<file path="src/rtl/pipe_core_fwd_if.sv">
// Core-side bus of pipe_core_fwd: run control, IMEM load port, register debug
// read and the retire/halt status.
interface pipe_core_fwd_if #(
  parameter int DATA_W     = 8,
  parameter int NREG       = 8,
  parameter int IMEM_DEPTH = 16
);
  localparam int RW = $clog2(NREG);
  localparam int IW = $clog2(IMEM_DEPTH);

  logic              run;
  logic              imem_we;
  logic [IW-1:0]     imem_addr;
  logic [15:0]       imem_wdata;
  logic [RW-1:0]     dbg_raddr;
  logic [DATA_W-1:0] dbg_rdata;
  logic              retire_valid;
  logic [RW-1:0]     retire_rd;
  logic [DATA_W-1:0] retire_data;
  logic              halted;

  modport master (
    output run, imem_we, imem_addr, imem_wdata, dbg_raddr,
    input  dbg_rdata, retire_valid, retire_rd, retire_data, halted
  );

  modport slave (
    input  run, imem_we, imem_addr, imem_wdata, dbg_raddr,
    output dbg_rdata, retire_valid, retire_rd, retire_data, halted
  );
endinterface

</file>
<file path="src/rtl/pipe_core_fwd.sv">
// 5-stage in-order core (IF/ID/EX/MEM/WB) for the 16-bit ISA with EX/MEM and
// MEM/WB forwarding, a one-cycle load-use interlock and HALT.
module pipe_core_fwd #(
  parameter int DATA_W     = 8,
  parameter int NREG       = 8,
  parameter int IMEM_DEPTH = 16,
  parameter int DMEM_DEPTH = 16
) (
  input  logic           clk,
  input  logic           reset,
  pipe_core_fwd_if.slave bus
);
  localparam int RW = $clog2(NREG);
  localparam int IW = $clog2(IMEM_DEPTH);
  localparam int DW = $clog2(DMEM_DEPTH);

  localparam logic [3:0] OP_NOP  = 4'h0;
  localparam logic [3:0] OP_ADD  = 4'h1;
  localparam logic [3:0] OP_SUB  = 4'h2;
  localparam logic [3:0] OP_AND  = 4'h3;
  localparam logic [3:0] OP_LOAD = 4'h4;
  localparam logic [3:0] OP_STOR = 4'h5;
  localparam logic [3:0] OP_ADDI = 4'h6;
  localparam logic [3:0] OP_HALT = 4'hF;

  typedef logic [DATA_W-1:0] word_t;

  typedef struct packed {
    logic [3:0]    op;
    logic [RW-1:0] rd;
    logic [RW-1:0] src1;
    logic [RW-1:0] src2;   // rs2, or rd for STORE (store data operand)
    word_t         a;
    word_t         b;
    word_t         imm;
  } id_ex_t;

  typedef struct packed {
    logic [3:0]    op;
    logic [RW-1:0] rd;
    word_t         res;    // ALU result or effective address
    word_t         sdata;
  } ex_mem_t;

  typedef struct packed {
    logic [3:0]    op;
    logic [RW-1:0] rd;
    word_t         data;
  } mem_wb_t;

  logic [IMEM_DEPTH-1:0][15:0]     imem;
  logic [NREG-1:0][DATA_W-1:0]     regs;
  logic [DMEM_DEPTH-1:0][DATA_W-1:0] dmem;

  logic [IW-1:0] pc;
  logic [15:0]   if_id;
  logic          halt_seen;
  id_ex_t        id_ex;
  ex_mem_t       ex_mem;
  mem_wb_t       mem_wb;
  logic [3:1]    vld_pipe;   // register-write valid for ID/EX, EX/MEM, MEM/WB
  logic          halted_q;

  logic [3:0]    op;
  logic [RW-1:0] rd_i, rs1_i, src2_i;
  word_t         imm_i, rf_a, rf_b;
  logic          use1, use2, id_wen, stall, halt_id, fetch_en;
  word_t         fa, fb, alu;
  logic [DW-1:0] ea;
  word_t         wb_data;
  logic          unused;

  // ID decode, hazard detection and fetch enable
  always_comb begin
    op       = if_id[15:12];
    rd_i     = if_id[8 +: RW];
    rs1_i    = if_id[4 +: RW];
    imm_i    = word_t'(if_id[3:0]);
    src2_i   = (op == OP_STOR) ? rd_i : if_id[0 +: RW];
    use1     = op inside {OP_ADD, OP_SUB, OP_AND, OP_LOAD, OP_STOR, OP_ADDI};
    use2     = op inside {OP_ADD, OP_SUB, OP_AND, OP_STOR};
    id_wen   = (op inside {OP_ADD, OP_SUB, OP_AND, OP_LOAD, OP_ADDI}) && (rd_i != '0);
    stall    = (id_ex.op == OP_LOAD) && vld_pipe[1] &&
               ((use1 && rs1_i == id_ex.rd) || (use2 && src2_i == id_ex.rd));
    halt_id  = (op == OP_HALT);
    fetch_en = bus.run && !halt_seen && !halt_id && !stall;
  end

  assign unused = ^{if_id[11:8], if_id[7:4]};

  // register file read, write-through from the instruction in WB
  always_comb begin
    rf_a = '0;
    rf_b = '0;
    if (rs1_i != '0)
      rf_a = (vld_pipe[3] && mem_wb.rd == rs1_i) ? mem_wb.data : regs[rs1_i];
    if (src2_i != '0)
      rf_b = (vld_pipe[3] && mem_wb.rd == src2_i) ? mem_wb.data : regs[src2_i];
  end

  // EX operand forwarding (EX/MEM beats MEM/WB) and ALU
  always_comb begin
    fa = id_ex.a;
    fb = id_ex.b;
    if (vld_pipe[3] && mem_wb.rd == id_ex.src1) fa = mem_wb.data;
    if (vld_pipe[3] && mem_wb.rd == id_ex.src2) fb = mem_wb.data;
    // a LOAD in MEM has no value yet; the interlock keeps its consumer out of EX
    if (vld_pipe[2] && ex_mem.op != OP_LOAD && ex_mem.rd == id_ex.src1) fa = ex_mem.res;
    if (vld_pipe[2] && ex_mem.op != OP_LOAD && ex_mem.rd == id_ex.src2) fb = ex_mem.res;
    case (id_ex.op)
      OP_ADD:                    alu = fa + fb;
      OP_SUB:                    alu = fa - fb;
      OP_AND:                    alu = fa & fb;
      OP_LOAD, OP_STOR, OP_ADDI: alu = fa + id_ex.imm;
      default:                   alu = '0;
    endcase
  end

  // MEM stage data select
  always_comb begin
    ea      = ex_mem.res[DW-1:0];
    wb_data = (ex_mem.op == OP_LOAD) ? dmem[ea] : ex_mem.res;
  end

  // IMEM load port; contents survive reset, a same-cycle fetch sees the old word
  always_ff @(posedge clk) begin
    if (bus.imem_we) imem[bus.imem_addr] <= bus.imem_wdata;
  end

  // fetch: PC, IF/ID and the HALT fetch-stop
  always_ff @(posedge clk or posedge reset) begin
    if (reset) begin
      pc        <= '0;
      if_id     <= '0;
      halt_seen <= 1'b0;
    end else begin
      if (halt_id) halt_seen <= 1'b1;
      if (!stall) if_id <= fetch_en ? imem[pc] : 16'h0000;
      if (fetch_en) pc <= pc + IW'(1);
    end
  end

  // ID/EX, EX/MEM, MEM/WB pipeline registers and sticky halt
  always_ff @(posedge clk or posedge reset) begin
    if (reset) begin
      id_ex    <= '0;
      ex_mem   <= '0;
      mem_wb   <= '0;
      vld_pipe <= '0;
      halted_q <= 1'b0;
    end else begin
      if (stall) id_ex <= '0;
      else       id_ex <= '{op: op, rd: rd_i, src1: rs1_i, src2: src2_i,
                            a: rf_a, b: rf_b, imm: imm_i};
      ex_mem   <= '{op: id_ex.op, rd: id_ex.rd, res: alu, sdata: fb};
      mem_wb   <= '{op: ex_mem.op, rd: ex_mem.rd, data: wb_data};
      vld_pipe <= {vld_pipe[2:1], id_wen && !stall};
      if (mem_wb.op == OP_HALT) halted_q <= 1'b1;
    end
  end

  // register file write from WB
  always_ff @(posedge clk or posedge reset) begin
    if (reset)            regs <= '0;
    else if (vld_pipe[3]) regs[mem_wb.rd] <= mem_wb.data;
  end

  // data memory write from MEM
  always_ff @(posedge clk or posedge reset) begin
    if (reset)                      dmem <= '0;
    else if (ex_mem.op == OP_STOR)  dmem[ea] <= ex_mem.sdata;
  end

  assign bus.retire_valid = vld_pipe[3];
  assign bus.retire_rd    = vld_pipe[3] ? mem_wb.rd : '0;
  assign bus.retire_data  = vld_pipe[3] ? mem_wb.data : '0;
  assign bus.halted       = halted_q;
  assign bus.dbg_rdata    = regs[bus.dbg_raddr];
endmodule

</file>
<file path="src/flat_wrapper.sv">
// flat-port wrapper written by rule: the top's interface ports become plain ports
module pipe_core_fwd_flat 
#(
  parameter int DATA_W     = 8,
  parameter int NREG       = 8,
  parameter int IMEM_DEPTH = 16,
  parameter int DMEM_DEPTH = 16
)
  (clk, reset, bus_run, bus_imem_we, bus_imem_addr, bus_imem_wdata, bus_dbg_raddr, bus_dbg_rdata, bus_retire_valid, bus_retire_rd, bus_retire_data, bus_halted);
  pipe_core_fwd_if #(.DATA_W(DATA_W), .NREG(NREG), .IMEM_DEPTH(IMEM_DEPTH)) bus_i ();
  input  logic clk;
  input  logic reset;
  input wire logic [$bits(bus_i.run)-1:0] bus_run;
  input wire logic [$bits(bus_i.imem_we)-1:0] bus_imem_we;
  input wire logic [$bits(bus_i.imem_addr)-1:0] bus_imem_addr;
  input wire logic [$bits(bus_i.imem_wdata)-1:0] bus_imem_wdata;
  input wire logic [$bits(bus_i.dbg_raddr)-1:0] bus_dbg_raddr;
  output wire logic [$bits(bus_i.dbg_rdata)-1:0] bus_dbg_rdata;
  output wire logic [$bits(bus_i.retire_valid)-1:0] bus_retire_valid;
  output wire logic [$bits(bus_i.retire_rd)-1:0] bus_retire_rd;
  output wire logic [$bits(bus_i.retire_data)-1:0] bus_retire_data;
  output wire logic [$bits(bus_i.halted)-1:0] bus_halted;
  assign bus_i.run = bus_run;
  assign bus_i.imem_we = bus_imem_we;
  assign bus_i.imem_addr = bus_imem_addr;
  assign bus_i.imem_wdata = bus_imem_wdata;
  assign bus_i.dbg_raddr = bus_dbg_raddr;
  assign bus_dbg_rdata = bus_i.dbg_rdata;
  assign bus_retire_valid = bus_i.retire_valid;
  assign bus_retire_rd = bus_i.retire_rd;
  assign bus_retire_data = bus_i.retire_data;
  assign bus_halted = bus_i.halted;
  pipe_core_fwd #(.DATA_W(DATA_W), .NREG(NREG), .IMEM_DEPTH(IMEM_DEPTH), .DMEM_DEPTH(DMEM_DEPTH)) u_core (.clk(clk), .reset(reset), .bus(bus_i));
endmodule
</file>
<file path="config.mk">
export PLATFORM = asap7
export DESIGN_NAME = pipe_core_fwd_flat
export DESIGN_NICKNAME = d
export VERILOG_FILES = /design/src/rtl/pipe_core_fwd_if.sv /design/src/rtl/pipe_core_fwd.sv /design/src/flat_wrapper.sv
export SDC_FILE = /design/constraint.sdc
export NUM_CORES = 1
export LEC_CHECK = 0
export BUFFER_PORTS_ARGS = -buffer_cell BUFx3_ASAP7_75t_R
export CAP_MARGIN = 20
export CORE_UTILIZATION = 40
export CORNER = TC
export DETAILED_ROUTE_END_ITERATION = 8
export HOLD_SLACK_MARGIN = 15.0
export PLACE_DENSITY = 0.59
export SYNTH_ARGS = -nofsm -noshare
export SYNTH_HDL_FRONTEND = slang
export SYNTH_SLANG_ARGS = --single-unit
</file>
<file path="constraint.sdc">
# times in ps, capacitances in fF
create_clock -name clk -period 940 [get_ports clk]
set_input_delay 94 -clock clk [delete_from_list [all_inputs] [get_ports clk]]
set_output_delay 94 -clock clk [all_outputs]
set_load 1 [all_outputs]
</file>
==> results by group, run 1 <==
Run status
  • Outcome: finished with violations
  • Failing checks: max-slew violations

Timing
  • Fin crit share: 67.2%
  • Slew @ Worst Pin: 362 ps
  • RSZ-0062 raised after global routing: no
  • Finish-stage setup viols: 0
  • Endpoints failing hold: 0
  • Final worst setup slack: 308 ps
  • Fmax: 1580 MHz
  • Clock skew: 11.9 ps
  • Final period demand of the worst path: 632 ps
  • Pins over their slew limit: 53
  • Max transition margin: -13.1%
  • Sum of negative setup slack: 0 ps

Worst hold path
  • Hold Crit Depth: 2
  • HP Class: in -> reg
  • HP Start: bus_imem_wdata[12]

Yosys
  • Area share of the leading cell type in the synthesized netlist: 26.9%
  • Distinct cells, synth: 44
  • Seq/Total Area, Yosys: 43.0%
  • Most used DFF post-synth: DFFASRHQNx1
  • Synth Register Bits: 510
  • Ys Warns: 1
  • Mean Syn Cell Area: 0.133 µm²
  • Mapped Area: 404 µm²
  • Top cell type by total area after synthesis: DFFASRHQNx1
  • Synth area leaders: DFFASRHQNx1, DFFHQNx1, NAND2x1, OA211x2, AO21x1
  • Syn Inst Count: 3034
  • Post-synth ARST share: 56.1%

Drt
  • Routed WL: 9170 µm
  • Routed wl M4: 775 µm
  • Initial DRC Count: 624
  • First drt pass iteration count: 5
  • Vias after detailed routing: 27900
  • Detail Route M3 WL: 4620 µm
  • M2 Wirelength: 3660 µm
  • Vias/cell: 8.00
  • Post-route ant nets: 0
  • Wire length per cell: 2.63 µm
  • # DRC: 0

Power
  • Sw frac: 38.2%
  • Reg power frac: 36.0%
  • Static leakage: 312 nW
  • Gate power share: 47.9%
  • Clock power share: 16.1%
  • Int Pwr: 1.85 mW
  • PwrDens: 7060 mW/mm²
  • Net load switching power: 1.15 mW
  • Total power: 3.00 mW
  • Max VDD drop: 0.00284 V

Clocking
  • Root Driver: BUFx8
  • Post-CTS setup buffers: 0
  • Clock Path Buffers: 3
  • Worst-Skew Late Latency: 106 ps
  • Num CTS Buffers: 30
  • H-tree depth: 1
  • # clock sinks: 510
  • Post-CTS Hold Buffers: 1
  • CTS tree: built
  • CTS resizes: 0
  • Reg clk slew, reported paths: 17 ps

Placement
  • Detailed Place HPWL: 5870 µm
  • IO buf count: 45
  • Placer Congestion: 0.589
  • Setup WS pre-CTS: 314 ps
  • # placed instances: 3432

Cells and area
  • Area grow syn2layout: 5.28%
  • Layout Nets: 3202
  • Share of cells above drive strength 1: 24.7%
  • Most frequent cells in the layout: NAND2x1, AO21x1, DFFASRHQNx1, TIEHIx1, INVx1
  • Diode count: 0
  • Post-route insts no fill: 3487
  • Post-layout util: 42.4%
  • Commonest non-fill, non-tap cell in the layout: NAND2x1

Floorplan
  • Die X-Extent: 33.8 µm
  • Die area: 0.00114 mm²
  • Initial core utilization: 40.3%
  • Chip Height: 33.8 µm
  • Core area: 0.00100 mm²
  • Std-Cell Rows: 117
  • I/O pin count: 48

Global routing
  • Total global routing overflow: 0
  • First-pass GRT wire length: 13800 µm
  • Largest net degree at the start of global routing: 140
  • GRT Util Overall: 9.35%
  • Vias in the first global route: 24700

Setup path
  • Slack of the worst reg-to-reg path: 308 ps
  • Worst R2R Start: u_core.if_id[13]
  • CP Data Arrival Time: 718 ps
  • Worst Setup SP: u_core.if_id[13]
  • Worst-path fanout max: 20
  • Crit Path Category: reg -> reg
  • Crit start category: flop
  • Reg2Reg Depth: 10
  • Required time of the worst setup path: 1027 ps
  • Worst Setup End Kind: flop

Run
  • MaxCap Viol Count: 0
==> layer usage <==
metal / vias to the layer above / global-route usage, % / part of all wire (%)
M1: 10300 / - / -
M7: - / 0 / 0
M3: 1521 / 19.7 / 50
M5: 0 / 0.925 / 1.2
M4: 96 / 1.65 / 8.5
M2: 16000 / 23.2 / 40
M6: 0 / 0 / 0
==> sequential cells by signal, summed over array words and instances, names as in the netlist <==
register and count:
u_core.mem_wb 15, u_core.if_id 14, u_core.imem 224, u_core.dmem 128, u_core.ea 4, u_core.halt_seen 1, u_core.regs 64, u_core.ex_mem 19
u_core.vld_pipe 3, u_core.pc 4, u_core.bus.halted 1, u_core.id_ex 33
==> worst max-delay path, stage by stage (launching register included) <==
cell,delay [ps]
DFFASRHQNx1,79
INVx1,30
OR4x1,59
AOI21x1,83
XNOR2x2,54
OR4x1,44
AOI21x1,70
OR3x1,98
OR3x1,43
OR2x2,24
XOR2x2,23
==> synthesized netlist by cell type (2+ instances only) <==
cell           n
AO221x1       15
DFFASRHQNx1  286
BUFx2        245
AOI211x1      13
INVx2          4
INVx1        239
AO32x1         6
OR3x1        102
OAI21x1       31
FAx1           2
AND2x2       133
BUFx6f         3
AO21x1       294
MAJx2          2
NAND3x1        2
OA21x2       212
AO31x2         4
NAND2x1      381
BUFx3          3
AND4x1        16
XNOR2x1        2
OA211x2      226
AOI221x1       3
NOR3x1         2
NOR2x1       140
OR4x1         14
XNOR2x2       28
XOR2x2        10
AND5x1         9
DFFHQNx1     224
AOI21x1      154
AO22x1         3
AND3x1       177
OR2x2         39
==> through the flow <==
stage,area (µm²),hold slack (ps)
2_1_floorplan,416,50.6
3_3_place_gp,413,52.6
3_5_place_dp,413,52.3
4_1_cts,425,16.1
5_1_grt,425,16.5
6_report,425,23.7
==> final timing paths <==
path / end
min in group asynchronous: u_core.mem_wb[7]
min reg2reg: u_core.vld_pipe[2]
min: u_core.imem[60]
max reg2reg: u_core.pc[3]
max in group asynchronous: u_core.dmem[10]
max: u_core.pc[3]
==> power groups by stage <==
stage	registers (mW)	logic [mW]	clock network, mW
6_report	1.08	1.44	0.484
5_1_grt	1.09	1.50	0.508
4_1_cts	1.08	1.43	0.490
3_5_place_dp	1.10	1.42	0
3_3_place_gp	1.09	1.41	0
2_1_floorplan	1.03	1.32	0
==> area by class of cell <==
class	count	area, µm²
multi-input cells	2029	201
clock inverters	7	0.569
inverters	243	10.7
well taps	293	8.54
repair buffers	73	6.77
clock buffers	46	11.5
tie cells	286	12.5
fillers	4800	576
flip-flops and latches	510	174
==> kinds of logic (layout without fill, tap and decap cells) <==
kind of cell	after synthesis	count (layout)	share of synthesized area (%)
fa+ha+maj	4	4	0.166
compound gates	966	966	25.6
other cells	1	286	0.0108
flops	510	510	43.0
buf+inv	494	369	7.24
simple gates	1018	1018	22.3
xor+xnor	41	41	1.64
Note: power is estimated with default switching activity, not from simulation.
==> inputs of run 2 (changes only) <==
- PLACE_DENSITY: 0.59 -> 0.61
- clock period: 940 -> 510 ps (I/O delays scaled with it)
==> run 2 against run 1 <==
Against the previous run:
- the run ends with negative setup slack unresolved
- die area unchanged
- clock power up 90%
- sequential cell count unchanged
- hold slack worse by 5.1 ps
- cell area up 2.0%
- first-iteration DRC count up 17%
- maximum frequency up 22%
- critical endpoint is now u_core.ex_mem[15]
- largest power group unchanged
- highest routed layer unchanged
==> results by group, run 2 (synthesis gave the netlist of run 1 again) <==
Cells and area
  • Largest register by flop count: u_core.imem
  • Most frequent cells in the layout: NAND2x1, AO21x1, DFFASRHQNx1, TIEHIx1, INVx1
  • Area of the multi-input gates: 201 µm²
  • Max reg flops: 224
  • Layout Nets: 3293
  • Top flop regs: u_core.imem (224), u_core.dmem (128), u_core.regs (64)
  • Fill cell instance count of the final layout: 5123
  • Share of cells above drive strength 1: 27.0%
  • Diode count: 0
  • Post-route insts no fill: 3581
  • Post-layout util: 43.3%
  • Commonest non-fill, non-tap cell in the layout: NAND2x1
  • Flip-flop and latch area: 174 µm²
  • Final Instance Area: 433 µm²
  • Area grow syn2layout: 7.36%

Power
  • Int Pwr: 3.47 mW
  • Static leakage: 324 nW
  • Max VDD drop: 0.00550 V
  • Clock power share: 16.4%
  • Sw frac: 38.0%
  • Net load switching power: 2.13 mW
  • Gate power share: 49.0%
  • Reg power frac: 34.6%
  • PwrDens: 12900 mW/mm²

Run status
  • Failing checks: negative setup slack
  • Outcome: finished with violations

Timing
  • Finish-stage setup viols: 2
  • RSZ-0062 raised after global routing: yes
  • Final period demand of the worst path: 518 ps
  • Fin crit share: 101%
  • Final worst setup slack: -7.58 ps
  • Endpoints failing hold: 0
  • Clock skew: 12.6 ps
  • Pins over their slew limit: 0
  • Fmax: 1930 MHz
  • Slew @ Worst Pin: 273 ps
  • Max transition margin: 14.7%

Clocking
  • CTS tree: built
  • Clock Path Buffers: 3
  • Root Driver: BUFx8
  • # clock sinks: 510
  • Worst-Skew Late Latency: 106 ps
  • Reg clk slew, reported paths: 19 ps
  • H-tree depth: 1
  • Num CTS Buffers: 30

Setup path
  • Worst Setup SP: u_core.mem_wb[10]
  • Buffers and inverters on the worst path: 1
  • Worst-path fanout max: 5
  • CP most frequent cell: FAx1
  • Top delay family on crit path: compound AO/OA/AOI/OAI gates
  • Worst path slowest cell: DFFASRHQNx1
  • Worst Setup End Kind: flop
  • Required time of the worst setup path: 591 ps
  • Worst R2R Start: u_core.mem_wb[10]
  • Critical path cell sequence: XOR2x1 > OR4x2 > NAND2x1 > OA21x2 > NOR2x1 > AO21x1 > OR3x1 > OA211x2 > FAx1 > FAx1 > INVx1 > MAJx2 > AO211x2 > AO32x1 > AO31x2
  • CP peak stage delay: 67 ps
  • Crit Path Category: reg -> reg
  • CP Data Arrival Time: 599 ps
  • Crit start category: flop

Drt
  • Wire length per cell: 2.54 µm
  • Initial DRC Count: 730
  • Post-route ant nets: 0
  • # DRC: 0
  • Vias/cell: 7.78
  • Routed WL: 9080 µm
  • First drt pass iteration count: 4
  • Vias after detailed routing: 27900

Floorplan
  • Initial core utilization: 40.3%
  • Std-Cell Rows: 117
  • I/O pin count: 48
  • Core area: 0.00100 mm²
  • Die X-Extent: 33.8 µm
  • Die area: 0.00114 mm²
  • Chip Height: 33.8 µm

Placement
  • Detailed Place HPWL: 5770 µm
  • Placer Congestion: 0.569
  • Placed Area: 418 µm²
  • IO buf count: 45
  • # placed instances: 3488

Run
  • MaxCap Viol Count: 0

Global routing
  • Total global routing overflow: 0
  • Largest net degree at the start of global routing: 151
  • Vias in the first global route: 23900
  • First-pass GRT wire length: 13700 µm
  • GRT Util Overall: 9.29%

Worst hold path
  • HP Class: in -> async
run 2: cell types whose count changed in the layout (fill, tap and decap cells not counted), sizes merged:
cell     delta
BUF        +87
INV         +6
CKINVDC     +1
run 2: worst paths after layout:
check,slack (ps),cells after the start,endpoint
hold reg to reg,45,1,u_core.vld_pipe[3]
setup reg to reg,-8,15,u_core.ex_mem[15]
max in group asynchronous,387,6,u_core.dmem[97]
min in group clk,23,3,u_core.imem[8]
setup / recovery,-8,15,u_core.ex_mem[15]
hold / removal,19,6,u_core.regs[37]
run 2: final cells by class:
cell class | instances | share of cell area (%)
inverter | 243 | 2.49
tap | 293 | 1.97
clock buffer | 42 | 2.59
timing repair buffer | 164 | 3.35
sequential | 510 | 40.1
tie | 286 | 2.89
multi-input combinational | 2029 | 46.3
clock inverter | 14 | 0.323
run 2: power groups by stage:
stage               logic [mW]  registers, mW  clock network [mW]
CTS                       2.74           1.94               0.929
global route              2.87           1.96               0.963
detailed placement        2.72           1.97                   0
global placement          2.71           1.97                   0
finish                    2.75           1.94               0.918
floorplan                 2.43           1.89                   0
run 2: metrics by stage:
| stage | worst slack (ps) | total power [mW] | hold slack, ps | setup TNS (ps) |
|---|---|---|---|---|
| final | -7.58 | 5.61 | 18.6 | -11.7 |
| after floorplan | -13.6 | 4.32 | 50.6 | -24.9 |
| after global placement | -11.7 | 4.69 | 53.2 | -22.3 |
| after detailed placement | -12.6 | 4.69 | 53.3 | -25.1 |
| after CTS | -1.02 | 5.61 | 16.0 | -1.02 |
| after global routing | -19.0 | 5.80 | 17.3 | -44.9 |
run 2: worst reg2reg max path, delay by kind of cell (launching register included):
family,cells,stage delay (ps)
and+or+nand+nor,4,110
adders and majority gates,3,104
DFF,1,67
buffers and inverters,1,16
xor gates and xnor gates,1,31
AOI/OAI and AO/OA,6,167
run 2: timing repair:
item,CTS,global route
pin swaps,5,3
gates resized for setup,1,1
hold endpoints to repair,389,0
setup buffers,1,0
hold buffers,36,0
endpoints found under the setup margin,4,4
cloned,0,0
run 2: per-layer routing:
layer / track usage, % / wire length (µm) / vias to the layer above
M5: 0.963 / 107 / 0
M4: 1.43 / 700 / 90
M2: 24.2 / 3840 / 16100
M3: 18.7 / 4440 / 1252
M1: - / - / 10400
M6: 0 / 0 / 0
M7: 0 / 0 / -
